**src/rtl/spmv_mem_model_fifo.sv**
```systemverilog
// Synchronous FIFO holding in-flight load responses. Pointers and count
// are reset asynchronously; the storage array is not reset. Push while
// full and pop while empty are ignored.
module spmv_mem_model_fifo #(
    parameter int WIDTH = 8,
    parameter int DEPTH = 64,
    parameter int CNT_W = $clog2(DEPTH) + 1
) (
    input  logic             clk,
    input  logic             rst_n,
    input  logic             push,
    input  logic             pop,
    input  logic [WIDTH-1:0] wdata,
    output logic [WIDTH-1:0] rdata,
    output logic [CNT_W-1:0] count,
    output logic             full,
    output logic             empty
);

    localparam int PTR_W = $clog2(DEPTH);

    logic [WIDTH-1:0] mem_r [DEPTH];
    logic [PTR_W-1:0] wr_ptr_r;
    logic [PTR_W-1:0] rd_ptr_r;
    logic [CNT_W-1:0] count_r;
    logic             do_push_s;
    logic             do_pop_s;

    assign do_push_s = push & ~full;
    assign do_pop_s  = pop & ~empty;
    assign full      = (count_r == CNT_W'(DEPTH));
    assign empty     = (count_r == CNT_W'(0));
    assign count     = count_r;
    assign rdata     = mem_r[rd_ptr_r];

    // Write the accepted entry into storage
    always_ff @(posedge clk) begin
        if (do_push_s) begin
            mem_r[wr_ptr_r] <= wdata;
        end
    end

    // Advance pointers and track occupancy
    always_ff @(posedge clk or negedge rst_n) begin
        if (!rst_n) begin
            wr_ptr_r <= PTR_W'(0);
            rd_ptr_r <= PTR_W'(0);
            count_r  <= CNT_W'(0);
        end else begin
            if (do_push_s) begin
                wr_ptr_r <= wr_ptr_r + PTR_W'(1);
            end
            if (do_pop_s) begin
                rd_ptr_r <= rd_ptr_r + PTR_W'(1);
            end
            case ({do_push_s, do_pop_s})
                2'b10:   count_r <= count_r + CNT_W'(1);
                2'b01:   count_r <= count_r - CNT_W'(1);
                default: count_r <= count_r;
            endcase
        end
    end

endmodule

```
**config.mk**
```make
export PLATFORM = ihp-sg13g2
export DESIGN_NAME = spmv_mem_model_fifo
export DESIGN_NICKNAME = d
export VERILOG_FILES = /design/src/rtl/spmv_mem_model_fifo.sv
export SDC_FILE = /design/constraint.sdc
export NUM_CORES = 1
export LEC_CHECK = 0
export BUFFER_PORTS_ARGS = -buffer_cell sg13g2_buf_1
export CORE_ASPECT_RATIO = 0.5
export CORE_MARGIN = 24
export CORE_UTILIZATION = 53
export CTS_CLUSTER_DIAMETER = 60
export DETAILED_ROUTE_END_ITERATION = 10
export PLACE_DENSITY = 0.81
export SYNTH_ARGS = -nofsm -noshare
export SYNTH_HDL_FRONTEND = slang
export SYNTH_SLANG_ARGS = --single-unit
```
**constraint.sdc**
```tcl
create_clock -name clk -period 3.7 [get_ports clk]
set_clock_uncertainty 0.15 [all_clocks]
set_input_delay 0 -clock clk [delete_from_list [all_inputs] [get_ports clk]]
set_output_delay 0 -clock clk [all_outputs]
set_load 0.01 [all_outputs]
```
**ihp-sg13g2_excerpts/config.mk**
```make
# Some lines of ihp-sg13g2/config.mk
# The design's config.mk overrides what is set with ?=.
export DONT_USE_CELLS += \
sg13g2_lgcp_1 \
sg13g2_sighold \
sg13g2_slgcp_1 \
sg13g2_dfrbp_2
export MIN_ROUTING_LAYER    ?= Metal2
export MAX_ROUTING_LAYER    ?= Metal5
```
**ihp-sg13g2_excerpts/tech.lef**
```lef
# Some lines of ihp-sg13g2/lef/sg13g2_tech.lef
LAYER Metal2
  TYPE ROUTING ;
  DIRECTION VERTICAL ;
  PITCH 0.48 ;
  WIDTH 0.20 ;
END Metal2
LAYER Metal3
  TYPE ROUTING ;
  DIRECTION HORIZONTAL ;
  PITCH 0.42 ;
  WIDTH 0.20 ;
END Metal3
LAYER Metal4
  TYPE ROUTING ;
  DIRECTION VERTICAL ;
  PITCH 0.48 ;
  WIDTH 0.20 ;
END Metal4
LAYER Metal5
  TYPE ROUTING ;
  DIRECTION HORIZONTAL ;
  PITCH 0.42 ;
  WIDTH 0.20 ;
END Metal5
# Some lines of ihp-sg13g2/lef/sg13g2_stdcell.lef
SITE CoreSite
  CLASS CORE ;
  SIZE 0.48 BY 3.78 ;
END CoreSite
```
**ihp-sg13g2_excerpts/setRC.tcl**
```tcl
# Some lines of ihp-sg13g2/setRC.tcl
# kohm/um and pF/um, for estimates until the routed wires are extracted.
set_layer_rc -layer Metal2 -resistance 2.53519E-03 -capacitance 1.69121E-04
set_layer_rc -layer Metal3 -resistance 1.54329E-03 -capacitance 1.82832E-04
set_layer_rc -layer Metal4 -resistance 6.31424E-04 -capacitance 1.66454E-04
set_layer_rc -layer Metal5 -resistance 6.84051E-04 -capacitance 8.57431E-05
set_wire_rc -signal -resistance 2.07259E-03 -capacitance 1.73072E-04
set_wire_rc -clock -resistance 2.48603E-03 -capacitance 1.44812E-04
```
**ihp-sg13g2_excerpts/cells.lib**
```liberty
/* Excerpt of the cell library that the flow read, with its values unchanged. Cells: for some kinds
   of gate, the type with the most instances after synthesis of the first run. It also covers part
   of the worst setup path after layout of the first run. Delay tables are given for some arcs of
   that path, cut to the rows and columns near its slews and loads. Where several tables fit an
   arc's edges, the slowest sets its delay; tables that set no delay on this path are left out.
   Other cells, attributes and tables are omitted. */
/* ihp-sg13g2/lib/sg13g2_stdcell_typ_1p20V_25C.lib */
library (sg13g2_stdcell_typ_1p20V_25C) {
  delay_model : table_lookup;
  capacitive_load_unit (1,pf);
  leakage_power_unit : "1pW";
  time_unit : "1ns";
  voltage_unit : "1V";
  input_threshold_pct_fall : 50;
  input_threshold_pct_rise : 50;
  nom_temperature : 25;
  nom_voltage : 1.2;
  output_threshold_pct_fall : 50;
  output_threshold_pct_rise : 50;
  slew_lower_threshold_pct_fall : 20;
  slew_lower_threshold_pct_rise : 20;
  slew_upper_threshold_pct_fall : 80;
  slew_upper_threshold_pct_rise : 80;
  operating_conditions (sg13g2_stdcell_typ_1p20V_25C) {
    process : 1;
    temperature : 25;
    voltage : 1.2;
  }
  lu_table_template (TIMING_DELAY_7x7ds1) {
    variable_1 : input_net_transition;
    variable_2 : total_output_net_capacitance;
  }
  cell (sg13g2_buf_1) {
    area : 7.2576;
    cell_leakage_power : 110.317;
    pin (X) {
      direction : "output";
      function : "A";
      max_capacitance : 0.3;
      timing () {
        related_pin : "A";
        timing_sense : positive_unate;
        timing_type : combinational;
        cell_rise (TIMING_DELAY_7x7ds1) {
          index_1 ("0.0966, 0.174, 0.3294");
          index_2 ("0.001, 0.0234, 0.039, 0.0648, 0.108");
          values ( \
            "0.0829743, 0.149228, 0.192875, 0.26469, 0.385024", \
            "0.103788, 0.170779, 0.214343, 0.286279, 0.406452", \
            "0.132908, 0.202704, 0.246186, 0.317797, 0.437829" \
          );
        }
      }
    }
    pin (A) {
      direction : "input";
      capacitance : 0.00226339;
      rise_capacitance : 0.00229273;
      fall_capacitance : 0.00223405;
    }
  }
  cell (sg13g2_dfrbpq_1) {
    area : 48.9888;
    cell_leakage_power : 510.516;
    pin (Q) {
      direction : "output";
      function : "IQ";
      max_capacitance : 0.3;
      timing () {
        related_pin : "CLK";
        timing_sense : non_unate;
        timing_type : rising_edge;
        cell_rise (TIMING_DELAY_7x7ds1) {
          index_1 ("0.0186, 0.0966, 0.174");
          index_2 ("0.0234, 0.039, 0.0648");
          values ( \
            "0.221556, 0.264872, 0.336742", \
            "0.259702, 0.303134, 0.374646", \
            "0.28525, 0.328671, 0.400172" \
          );
        }
      }
    }
    pin (CLK) {
      direction : "input";
      capacitance : 0.00276968;
      rise_capacitance : 0.00296935;
      fall_capacitance : 0.00253673;
    }
    pin (D) {
      direction : "input";
      capacitance : 0.00141962;
      rise_capacitance : 0.00140953;
      fall_capacitance : 0.00142972;
    }
    pin (RESET_B) {
      direction : "input";
      capacitance : 0.00508666;
      rise_capacitance : 0.00509659;
      fall_capacitance : 0.00507838;
    }
    ff (IQ,IQN) {
      clear : "RESET_B'";
      clocked_on : "CLK";
      next_state : "D";
    }
  }
  cell (sg13g2_mux2_1) {
    area : 18.144;
    cell_leakage_power : 246.339;
    pin (X) {
      direction : "output";
      function : "(!S*A0)+(S*A1)";
      max_capacitance : 0.3;
    }
    pin (A0) {
      direction : "input";
      capacitance : 0.00278055;
      rise_capacitance : 0.00282301;
      fall_capacitance : 0.00273808;
    }
    pin (A1) {
      direction : "input";
      capacitance : 0.00288461;
      rise_capacitance : 0.0029269;
      fall_capacitance : 0.00284232;
    }
    pin (S) {
      direction : "input";
      capacitance : 0.00505031;
      rise_capacitance : 0.00509659;
      fall_capacitance : 0.00500403;
    }
  }
  cell (sg13g2_mux4_1) {
    area : 38.1024;
    pin (X) {
      direction : "output";
      function : "(A0*(!S0*!S1))+(A1*(S0*!S1))+(A2*(!S0*S1))+(A3*(S0*S1))";
      max_capacitance : 0.3;
      timing () {
        related_pin : "A3";
        timing_sense : positive_unate;
        timing_type : combinational;
        cell_rise (TIMING_DELAY_7x7ds1) {
          index_1 ("0.0966, 0.174");
          index_2 ("0.001, 0.0234");
          values ( \
            "0.174003, 0.254582", \
            "0.202644, 0.284116" \
          );
        }
      }
    }
    pin (A0) {
      direction : "input";
      capacitance : 0.0027824;
      rise_capacitance : 0.00282588;
      fall_capacitance : 0.00273892;
    }
    pin (A1) {
      direction : "input";
      capacitance : 0.00275974;
      rise_capacitance : 0.00280055;
      fall_capacitance : 0.00271894;
    }
    pin (A2) {
      direction : "input";
      capacitance : 0.00278105;
      rise_capacitance : 0.0028228;
      fall_capacitance : 0.0027393;
    }
    pin (A3) {
      direction : "input";
      capacitance : 0.00284281;
      rise_capacitance : 0.00288339;
      fall_capacitance : 0.00280222;
    }
    pin (S0) {
      direction : "input";
      capacitance : 0.00824878;
      rise_capacitance : 0.00983066;
      fall_capacitance : 0.0066669;
    }
    pin (S1) {
      direction : "input";
      capacitance : 0.00501805;
      rise_capacitance : 0.0050733;
      fall_capacitance : 0.0049628;
    }
  }
  cell (sg13g2_nand2_1) {
    area : 7.2576;
    cell_leakage_power : 81.2456;
    pin (Y) {
      direction : "output";
      function : "!(A*B)";
      max_capacitance : 0.3;
    }
    pin (A) {
      direction : "input";
      capacitance : 0.00288593;
      rise_capacitance : 0.00292764;
      fall_capacitance : 0.00284422;
    }
    pin (B) {
      direction : "input";
      capacitance : 0.00297812;
      rise_capacitance : 0.00309603;
      fall_capacitance : 0.0028602;
    }
  }
  cell (sg13g2_nand2b_1) {
    area : 9.072;
    pin (Y) {
      direction : "output";
      function : "!(!A_N*B)";
      max_capacitance : 0.3;
      timing () {
        related_pin : "A_N";
        timing_sense : positive_unate;
        timing_type : combinational;
        cell_rise (TIMING_DELAY_7x7ds1) {
          index_1 ("0.0966, 0.174, 0.3294");
          index_2 ("0.001, 0.0234, 0.039");
          values ( \
            "0.0854411, 0.151485, 0.195193", \
            "0.106475, 0.173123, 0.216762", \
            "0.136113, 0.205001, 0.248552" \
          );
        }
      }
    }
    pin (A_N) {
      direction : "input";
      capacitance : 0.00224218;
      rise_capacitance : 0.0022721;
      fall_capacitance : 0.00221226;
    }
    pin (B) {
      direction : "input";
      capacitance : 0.00302537;
      rise_capacitance : 0.00314371;
      fall_capacitance : 0.00290704;
    }
  }
  cell (sg13g2_nor3_1) {
    area : 9.072;
    pin (Y) {
      direction : "output";
      function : "!(A+B+C)";
      max_capacitance : 0.3;
      timing () {
        related_pin : "C";
        timing_sense : negative_unate;
        timing_type : combinational;
        cell_rise (TIMING_DELAY_7x7ds1) {
          index_1 ("0.0186, 0.0966");
          index_2 ("0.001, 0.0234");
          values ( \
            "0.05497, 0.255903", \
            "0.079928, 0.28532" \
          );
        }
      }
    }
    pin (A) {
      direction : "input";
      capacitance : 0.00301098;
      rise_capacitance : 0.00297013;
      fall_capacitance : 0.00305182;
    }
    pin (B) {
      direction : "input";
      capacitance : 0.00302226;
      rise_capacitance : 0.00301265;
      fall_capacitance : 0.00303188;
    }
    pin (C) {
      direction : "input";
      capacitance : 0.00289876;
      rise_capacitance : 0.00297618;
      fall_capacitance : 0.00282134;
    }
  }
  cell (sg13g2_o21ai_1) {
    area : 9.072;
    pin (Y) {
      direction : "output";
      function : "!((A1+A2)*B1)";
      max_capacitance : 0.3;
      timing () {
        related_pin : "B1";
        timing_sense : negative_unate;
        timing_type : combinational;
        when : "(!A1 * A2)";
        cell_fall (TIMING_DELAY_7x7ds1) {
          index_1 ("0.0186, 0.0966");
          index_2 ("0.001, 0.0234");
          values ( \
            "0.0305325, 0.125421", \
            "0.0513187, 0.164905" \
          );
        }
      }
    }
    pin (A1) {
      direction : "input";
      capacitance : 0.00337155;
      rise_capacitance : 0.00346418;
      fall_capacitance : 0.00327892;
    }
    pin (A2) {
      direction : "input";
      capacitance : 0.0033406;
      rise_capacitance : 0.00352754;
      fall_capacitance : 0.00315366;
    }
    pin (B1) {
      direction : "input";
      capacitance : 0.00320963;
      rise_capacitance : 0.00329962;
      fall_capacitance : 0.00311964;
    }
  }
}
```
Cells and area after synthesis of the first run, for the excerpt's cell types --
Cells by type:
- dfrbpq_1 | count 531, area 26013.1 um2
- mux2_1 | count 519, area 9416.7 um2
- mux4_1 | count 139, area 5296.2 um2
- buf_1 | count 81, area 587.9 um2
- nand2_1 | count 37, area 268.5 um2
- nor3_1 | count 13, area 117.9 um2
- nand2b_1 | count 10, area 90.7 um2
- o21ai_1 | count 9, area 81.6 um2
- other types (25) | count 317, area 4311.5 um2
- total | count 1656, area 46184.2 um2

Cell delays on the worst setup path of the routed design of the first run --
Loads are pin plus wire capacitance. Wire resistance can move a delay away from a plain table lookup.
Launch: path kind register to output, clock arrival at the launching flip-flop 0.3165 ns
Arcs:
- dfrbpq_1 | pins CLK -> Q, edges rise -> rise, wire delay to the input 0.0000 ns, input slew 0.0241 ns, fanout 7, load capacitance 0.0346 pF, arc delay 0.2548 ns
- buf_1 | pins A -> X, edges rise -> rise, wire delay to the input 0.0006 ns, input slew 0.1457 ns, fanout 8, load capacitance 0.0746 pF, arc delay 0.3040 ns
- buf_1 | pins A -> X, edges rise -> rise, wire delay to the input 0.0017 ns, input slew 0.3071 ns, fanout 8, load capacitance 0.1043 pF, arc delay 0.4216 ns
- mux4_1 | pins S0 -> X, edges rise -> rise, wire delay to the input 0.0028 ns, input slew 0.4268 ns, fanout 1, load capacitance 0.0185 pF, arc delay 0.3199 ns
- mux4_1 | pins A3 -> X, edges rise -> rise, wire delay to the input 0.0006 ns, input slew 0.1018 ns, fanout 1, load capacitance 0.0184 pF, arc delay 0.2385 ns
- nand2b_1 | pins A_N -> Y, edges rise -> rise, wire delay to the input 0.0004 ns, input slew 0.0985 ns, fanout 1, load capacitance 0.0049 pF, arc delay 0.0975 ns
- o21ai_1 | pins B1 -> Y, edges rise -> fall, wire delay to the input 0.0000 ns, input slew 0.0459 ns, fanout 1, load capacitance 0.0082 pF, arc delay 0.0702 ns
- nor3_1 | pins C -> Y, edges fall -> rise, wire delay to the input 0.0001 ns, input slew 0.0748 ns, fanout 1, load capacitance 0.0171 pF, arc delay 0.2191 ns
- buf_1 | pins A -> X, edges rise -> rise, wire delay to the input 0.0005 ns, input slew 0.2463 ns, fanout 1, load capacitance 0.0125 pF, arc delay 0.1523 ns
At the end point: data arrival time 2.4012 ns, required time 3.5500 ns, path slack 1.1488 ns

==> qor.csv, run 1 <==
stage,metric,value,unit
floorplan,die_area,120000,µm²
yosys,muxShareOfSynthArea,31.9,%
flow_run,maxCapViolCount,0,
grt,antenna_found_initial,0,
grt,grt_start_max_net_pins,17,
cells_and_area,area_delta_synth_final,14.9,%
yosys,synth_ff_type,dfrbpq_1,
setup_path,worst_path_max_delay_cell,buf_1,
placement,dpl.hpwl,59900,µm
grt,grt_pass1_vias,15596,
setup_path,max_stage_delay,0.42,ns
timing,slew_headroom,71.6,%
cells_and_area,finalNonFillerCells,2261,
power,vdd_drop_max,0.0119,V
setup_path,required,3.55,ns
setup_path,crit_family,buffers and inverters,
grt,grt_usage,8.95,%
yosys,synth.avg_cell_area,27.9,µm²
timing,worst_pin_slew,0.712,ns
yosys,synth_comb_area_leader,multiplexers,
timing,finalSetupTns,0,ns
setup_path,crit_top_cell,buf_1,
clock_network,tritoncts,done,
placement,gp_congestion,0.464,
cells_and_area,nFillCells,3715,
clock_network,numCtsBuffers,85,
yosys,yosysMostFrequentCell,dfrbpq_1,
floorplan,die_w,465,µm
placement,port-buffer-count,28,
setup_path,cp_cell_sequence,buf_1 > buf_1 > mux4_1 > mux4_1 > nand2b_1 > o21ai_1 > nor3_1 > buf_1,
routing,wl_per_cell,36.5,µm
routing,drc,0,
routing,via_count,14049,
grt,grt_pass1_wl,124000,µm
cells_and_area,layout.nets,2259,
timing,grt_setup_unrepaired,no,
timing,max_freq,0.392,GHz
cells_and_area,drive_above_1_share,6.10,%
timing,setup_viol,0,
yosys,netlist.area_leader.share,56.3,%
routing,drt_iter0_markers,687,
yosys,synth_commonest_cells,"dfrbpq_1 (531), mux2_1 (519), mux4_1 (139)",
setup_path,criticalPathCategory,reg2out,
timing,drv_slew,0,
placement,placedCellCount,2148,
yosys,ys_ff_latch,531,
clock_network,cts_sinks,531,
clock_network,root_buffer,buf_16,
routing,final_antenna_net_count,0,
clock_network,holdBufCountCts,12,
floorplan,rows,54,
floorplan,die_h,257,µm
floorplan,core-area,85100,µm²
timing,post-route-min-period,2.55,ns
setup_path,cp_max_fo,8,
routing,drt_wl_total,82500,µm
floorplan,ios,29,
clock_network,cts_resized,0,
yosys,synth_area,46200,µm²
routing,dr.pass1.iters,7,
timing,hold_viol_final,0,
clock_network,htreeDepth,4,
floorplan,initial_utilization,54.2,%
yosys,synth_cell_type_count,33,
yosys,ys_seq_area_share,56.3,%
setup_path,crit_buf_inv,3,
outcome,violations,fanout limit,
routing,vias_per_cell,6.21,
outcome,status,finished with violations,
clock_network,cts.reportedPaths.clkPinSlew,0.02,ns
yosys,synthCells,1656,
worst_hold_path,hold_class,in2async,
power,power-per-cell-area,404,nW/µm²
timing,post-route-period-util,69.0,%
yosys,synth-simple-area-share,3.43,%
grt,overflow,0,
power,power.leakage,2.42,µW
setup_path,crit_path_end_kind,primary output,
yosys,synthTopCellsByArea,"dfrbpq_1 (56%), mux2_1 (20%), mux4_1 (11%)",
yosys,synth_compound_area_share,1.53,%
setup_path,crit_arrival,2.40,ns
clock_network,cts_setup_buffers,0,
yosys,synth_xor_area_share,0.566,%
clock_network,insertion_delay,0.32,ns
timing,drv_fanout,1,
yosys,synth_top_area_cell,dfrbpq_1,
floorplan,tapCellCount,0,
cells_and_area,antenna_cells,0,
yosys,synth-warning-count,1,
clock_network,cts.path.max_buffers,3,
setup_path,critPathLaunchType,flop,
-- logic make-up after synthesis --
kind of cell | after synthesis
simple gates | 167
buf+inv | 213
compound gates | 68
mux | 658
xor+xnor | 18
other cells | 1
flops | 531
-- metal layers --
metal,GRT usage (%),wire [µm]
Metal2,20.5,41500
Metal3,15.7,39800
Metal4,0.0388,1150
Metal5,0,17
-- layout make-up --
| class | instances | area, µm² | area share, % |
|---|---|---|---|
| sequential | 531 | 26000 | 49.0 |
| multi-input combinational | 911 | 17300 | 32.5 |
| clock buffer | 98 | 4450 | 8.38 |
| tie | 512 | 3720 | 7.00 |
| timing repair buffer | 193 | 1510 | 2.85 |
| inverter | 13 | 99.8 | 0.188 |
| clock inverter | 3 | 23.6 | 0.0444 |
-- cells in the final DEF, fill, tap and decap left out, types with 24 or more instances in the layout --
| master | n |
|---|---|
| dfrbpq_1 | 531 |
| mux2_1 | 519 |
| tiehi | 512 |
| buf_1 | 179 |
| mux4_1 | 139 |
| buf_16 | 98 |
| nand2_1 | 37 |
| a22oi_1 | 35 |
| nand2_2 | 25 |
| nor2_1 | 24 |
-- sequential cells by signal, summed over array words and instances (netlist names) --
| name | flops |
|---|---|
| mem_r | 512 |
| wr_ptr_r | 6 |
| rd_ptr_r | 6 |
| count | 7 |
-- worst reg2reg max path, stage delays in order, from the launching register on --
cell	delay [ns]
dfrbpq_1	0.26
nor3_2	0.10
nand3_1	0.27
nand4_1	0.55
nor2_1	0.70
mux2_1	0.28
-- where the power goes --
group,switching (µW),internal [µW]
Sequential,679,10200
Combinational,2020,2920
Clock,1810,3850
Total,4510,16900
-- final timing paths --
path / to / depth (start not counted) / from / slack, ns
worst max-delay path: rdata[3] / 8 / rd_ptr_r[0] / 1.15
worst min-delay path: count[6] / 2 / rst_n / 0.16
worst max register to register: mem_r[31][4] / 5 / count[2] / 1.26
worst min register to register: wr_ptr_r[0] / 1 / wr_ptr_r[0] / 0.16
max in group asynchronous: rd_ptr_r[4] / 3 / rst_n / 2.90
min in group clk: wr_ptr_r[0] / 1 / wr_ptr_r[0] / 0.16
-- metrics by stage --
stage          setup WS [ns]  hold WS (ns)  cell area, µm²  power, µW  util (%)
6_report                1.15         0.157           53100      21500      62.3
3_5_place_dp            1.33         0.115           48400      15800      56.9
5_1_grt                0.978         0.134           53100      22100      62.3
3_3_place_gp            1.32         0.103           48400      15700      56.9
4_1_cts                 1.09         0.103           53100      21400      62.3
2_1_floorplan           2.24       -0.0530           49900      14700         -
(Power assumes the default switching activity.)
==> inputs of run 2 (changes only) <==
- clock period: 3.7 -> 2.7 ns (I/O delays scaled with it)
==> run 2 against run 1 <==
The flow still finishes with violations (fanout limit). Sequential cell count did not move. Highest routed layer unchanged. Critical endpoint is now rdata[4]. Register-to-register slack got worse by 0.83 ns. Largest power group unchanged. Count of clock-buffer cells in the layout did not move.
==> qor.csv, run 2 (synthesized netlist as in run 1, its figures left out) <==
stage,metric,value,unit,change
power,vdd_drop_max,0.0103,V,-14%
cells_and_area,antenna_cells,0,,unchanged
cells_and_area,drive_above_1_share,7.02,%,+0.91 points
cells_and_area,top_register,mem_r,,
floorplan,initial_utilization,54.2,%,unchanged
floorplan,core-area,85100,µm²,unchanged
setup_path,criticalPathCategory,reg2out,,
clock_network,insertion_delay,0.33,ns,about the same
routing,dr.pass1.iters,5,,-2
grt,grt_pass1_wl,126000,µm,+2.1%
outcome,violations,fanout limit,,
clock_network,numCtsBuffers,84,,-1.2%
timing,setup_viol,0,,unchanged
outcome,status,finished with violations,,
setup_path,reg2reg_depth,9,,+4
routing,drc,0,,unchanged
floorplan,die_w,465,µm,unchanged
cells_and_area,largest_register_ffs,512,,unchanged
timing,drv_fanout,1,,unchanged
placement,gp_congestion,0.470,,+1.3%
power,power-per-cell-area,552,nW/µm²,+37%
clock_network,cts_sinks,531,,unchanged
grt,grt_usage,9.15,%,+0.20 points
floorplan,tapCellCount,0,,unchanged
timing,max_freq,0.411,GHz,
timing,worst_pin_slew,0.536,ns,-0.177 ns
routing,final_antenna_net_count,0,,unchanged
clock_network,htreeDepth,4,,unchanged
floorplan,die_area,120000,µm²,unchanged
routing,drt_iter0_markers,743,,+8.2%
routing,highest_layer,Metal5,,
clock_network,root_buffer,buf_16,,
setup_path,critPathLaunchType,flop,,
setup_path,required,2.55,ns,-1.00 ns
worst_hold_path,worstHoldPathCells,1,,
timing,finalSetupTns,0,ns,unchanged
routing,metal2_length,42500,µm,+2.2%
floorplan,ios,29,,unchanged
worst_hold_path,hold_class,reg2reg,,
grt,overflow,0,,unchanged
timing,post-route-period-util,90.1,%,
timing,drv_slew,0,,unchanged
grt,antenna_found_initial,0,,unchanged
clock_network,cts.path.max_buffers,3,,unchanged
routing,dr_wl_metal4,2130,µm,+86%
setup_path,crit_arrival,2.28,ns,-0.12 ns
power,power.leakage,2.41,µW,-0.63%
routing,via_count,14530,,+3.4%
setup_path,crit_path_end_kind,primary output,,
grt,grt_pass1_vias,15881,,+1.8%
timing,hold_viol_final,0,,unchanged
floorplan,die_h,257,µm,unchanged
timing,worst_hold_slack,0.153,ns,-0.00382 ns
placement,port-buffer-count,28,,unchanged
timing,post-route-min-period,2.43,ns,
routing,vias_per_cell,6.33,,+1.9%
cells_and_area,layout.nets,2293,,+1.5%
timing,grt_setup_unrepaired,no,,
clock_network,tritoncts,done,,
floorplan,rows,54,,unchanged
routing,wl_per_cell,36.9,µm,+1.1%
power,total_power,29500,µW,+37%
setup_path,cp_max_fo,8,,unchanged
timing,slew_headroom,78.6,%,+7.0 points
cells_and_area,area_delta_synth_final,15.6,%,
cells_and_area,mostFrequentLayoutCells,"dfrbpq_1 (531), mux2_1 (519), tiehi (512), buf_1 (190), mux4_1 (139)",,
grt,grt_start_max_net_pins,17,,unchanged
clock_network,cts_resized,0,,unchanged
cells_and_area,layout_commonest_cell,dfrbpq_1,,
placement,dpl.hpwl,61300,µm,+2.2%
routing,metal3_length,40000,µm,+0.46%
routing,drt_wl_total,84600,µm,+2.6%
flow_run,maxCapViolCount,0,,unchanged
clock_network,cts.reportedPaths.clkPinSlew,0.02,ns,about the same
## run 2: per-stage QoR
step,utilization [%],setup WS (ns),instance area (µm²),instances
2_1_floorplan,-,1.24,49900,2167
3_3_place_gp,57.3,0.493,48700,2183
3_5_place_dp,57.3,0.489,48700,2183
4_1_cts,62.7,0.213,53400,2294
5_1_grt,62.7,0.0911,53400,2294
6_report,62.7,0.267,53400,2294
## run 2: worst paths after layout
| path | startpoint | end | slack, ns |
|---|---|---|---|
| max | rd_ptr_r[0] | rdata[4] | 0.27 |
| min | wr_ptr_r[0] | wr_ptr_r[0] | 0.15 |
| max reg2reg | count[2] | mem_r[37][3] | 0.43 |
| min reg2reg | wr_ptr_r[0] | wr_ptr_r[0] | 0.15 |
| max in group asynchronous | rst_n | rd_ptr_r[5] | 1.88 |
| min in group asynchronous | rst_n | count[5] | 0.20 |
## run 2: metal layers
| metal | GRT usage (%) | vias up |
|---|---|---|
| Metal1 | - | 7343 |
| Metal2 | 21.3 | 6871 |
| Metal3 | 15.7 | 308 |
| Metal4 | 0.0776 | 8 |
| Metal5 | 0 | - |
## run 2: where the power goes
group	internal (µW)	total, µW	switching [µW]
logic	4040	6850	2810
registers	13900	14900	946
clock network	5240	7720	2480
total	23200	29500	6240
## run 2: worst max-delay path, cell delays in order, from the launching register on
cell,delay (ns)
dfrbpq_1,0.32
buf_4,0.23
buf_2,0.24
mux4_1,0.29
mux2_1,0.19
a22oi_1,0.21
nand4_1,0.31
buf_1,0.16
## run 2: what timing repair did
action | 4_1_cts | 5_1_grt
setup endpoints to repair | 0 | 0
endpoints found under the hold margin | 69 | 0
setup buffers | 0 | 0
hold buffers | 12 | 0
## run 2: final cells by class
class	count	area, µm²
Fill cell	3706	31800
Sequential cell	531	26000
Multi-Input combinational cell	911	17300
Clock buffer	98	4420
Tie cell	512	3720
Timing Repair Buffer	228	1850
Inverter	13	99.8
Clock inverter	1	7.26
==> inputs of run 3 (changes only) <==
- clock period: 2.7 -> 3.12 ns (I/O delays scaled with it)
==> run 3 against run 2 <==
The flow still finishes with violations (fanout limit). Clock power is 14% lower. Non-clock buffer count fell by 28. Routed wire length fell by 0.96%. Critical path depth unchanged. Setup slack better by 0.23 ns. Combinational power decreased by 14%. Cell area decreased by 0.48%. Power is 14% lower. Sequential cell count is the same. Register-to-register slack gained 0.07 ns. Die area unchanged.
==> qor.csv, run 3 (synthesized netlist as in run 1, its figures left out) <==
stage,metric,value,unit,change
outcome,status,finished with violations,,
outcome,violations,fanout limit,,
floorplan,die_area,120000,µm²,unchanged
timing,drv_fanout,1,,unchanged
clock_network,cts_setup_buffers,0,,unchanged
timing,setup_viol,0,,unchanged
clock_network,htreeDepth,4,,unchanged
setup_path,cp_max_fo,8,,unchanged
floorplan,tapCellCount,0,,unchanged
power,power.leakage,2.43,µW,+0.88%
setup_path,crit_path_start,count[2],,
clock_network,cts.path.max_buffers,3,,unchanged
floorplan,initial_utilization,54.2,%,unchanged
cells_and_area,antenna_cells,0,,unchanged
cells_and_area,mostFrequentLayoutCells,"dfrbpq_1 (531), mux2_1 (519), tiehi (512), buf_1 (172), mux4_1 (139)",,
cells_and_area,layout.nets,2265,,-1.2%
grt,grt_start_max_net_pins,17,,unchanged
timing,grt_setup_unrepaired,no,,
cells_and_area,fin_area,53100,µm²,-0.48%
timing,post-route-min-period,2.62,ns,
placement,dpl.hpwl,60500,µm,-1.2%
floorplan,die_h,257,µm,unchanged
grt,antenna_found_initial,0,,unchanged
cells_and_area,top_register,mem_r,,
setup_path,ff2ff_setup_slack,0.50,ns,+0.07 ns
setup_path,r2r-end,mem_r[53][0],,
timing,post-route-period-util,84.1,%,
worst_hold_path,hold_class,reg2reg,,
routing,final_antenna_net_count,0,,unchanged
setup_path,worst_path_max_delay_cell,nor3_1,,
timing,hold_viol_final,0,,unchanged
grt,grt_pass1_vias,15461,,-2.6%
routing,drt_iter0_markers,713,,-4.0%
setup_path,criticalPathCategory,reg2reg,,
power,vdd_drop_max,0.00494,V,-52%
clock_network,root_buffer,buf_16,,
worst_hold_path,hold_end,mem_r[56][1],,
grt,grt_usage,9.06,%,-0.094 points
setup_path,cp_cell_sequence,nor3_2 > nand3_1 > inv_16 > buf_1 > nor3_1 > nand2_2 > mux2_1,,
clock_network,tritoncts,done,,
cells_and_area,area_delta_synth_final,15.0,%,
power,power-per-cell-area,478,nW/µm²,-13%
worst_hold_path,hold_start,mem_r[56][1],,
setup_path,crit_path_end_kind,flop,,
routing,dr.pass1.iters,5,,unchanged
grt,grt_pass1_wl,124000,µm,-1.6%
cells_and_area,final_core_util,62.4,%,-0.30 points
flow_run,maxCapViolCount,0,,unchanged
setup_path,crit_arrival,2.68,ns,+0.40 ns
clock_network,insertion_delay,0.32,ns,about the same
setup_path,timing.rr.start,count[2],,
floorplan,core-area,85100,µm²,unchanged
timing,slew_headroom,59.5,%,-19 points
placement,gp_congestion,0.465,,-0.96%
clock_network,cts_resized,0,,unchanged
floorplan,rows,54,,unchanged
worst_hold_path,worstHoldPathCells,1,,unchanged
routing,via_count,14127,,-2.8%
timing,max_freq,0.381,GHz,
timing,finalSetupTns,0,ns,unchanged
routing,drc,0,,unchanged
floorplan,die_w,465,µm,unchanged
clock_network,cts_sinks,531,,unchanged
placement,place_area,48500,µm²,-0.50%
setup_path,critPathLaunchType,flop,,
clock_network,cts.reportedPaths.clkPinSlew,0.02,ns,about the same
floorplan,ios,29,,unchanged
cells_and_area,largest_register_ffs,512,,unchanged
routing,wl_per_cell,37.0,µm,+0.26%
setup_path,reg2reg_depth,7,,-2
routing,vias_per_cell,6.23,,-1.6%
cells_and_area,layout_commonest_cell,dfrbpq_1,,
setup_path,max_stage_delay,0.82,ns,+0.50 ns
timing,drv_slew,0,,unchanged
cells_and_area,drive_above_1_share,6.62,%,-0.40 points
power,total_power,25400,µW,-14%
setup_path,required,3.17,ns,+0.62 ns
clock_network,numCtsBuffers,84,,unchanged
routing,drt_wl_total,83800,µm,-0.96%
timing,worst_pin_slew,1.01,ns,+0.479 ns
grt,overflow,0,,unchanged
placement,port-buffer-count,28,,unchanged
run 3: changes by cell type in the layout (fill, tap and decap cells not counted), sizes merged:
cell,delta
buf,-29
inv,+1
run 3: critical path: cells and delay by family (launching register included):
family                 cells  cell delay (ns)
buffers and inverters      2             0.23
flip-flops                 1             0.27
multiplexers               1             0.21
AND/OR/NAND/NOR            4             1.64
run 3: where the power goes:
part / internal [µW] / switching (µW)
sequential: 12100 / 836
combinational: 3470 / 2380
clock: 4510 / 2120
total: 20100 / 5340
run 3: area by class of cell:
type | count | area (µm²)
Sequential cell | 531 | 26000
Clock buffer | 97 | 4400
Tie cell | 512 | 3720
Clock inverter | 2 | 16.3
Fill cell | 3683 | 32000
Multi-Input combinational cell | 911 | 17300
Timing Repair Buffer | 200 | 1610
Inverter | 13 | 99.8
run 3: how the worst max path moves through the flow:
stage,to,cells past startpoint
finish,mem_r[53][0],7
detailed placement,mem_r[53][7],7
global placement,mem_r[48][0],7
floorplan,mem_r[15][0],9
CTS,mem_r[53][5],7
global route,mem_r[53][5],7
run 3: repair_timing:
item,CTS,global route
setup endpoints to repair,0,0
hold buffers,12,0
endpoints found under the hold margin,69,0
run 3: metrics by stage:
step	hold WS [ns]	setup slack [ns]	cells
2_1_floorplan	-0.0530	1.66	2167
3_3_place_gp	0.131	0.673	2155
3_5_place_dp	0.130	0.519	2155
4_1_cts	0.156	0.498	2266
5_1_grt	0.169	0.291	2266
6_report	0.163	0.496	2266
run 3: per-layer routing:
metal	vias to the layer above	wire [µm]	global-route usage (%)
Metal1	7307	-	-
Metal2	6600	41700	20.5
Metal3	220	40600	16.1
Metal4	0	1510	0.0847
Metal5	-	0	0
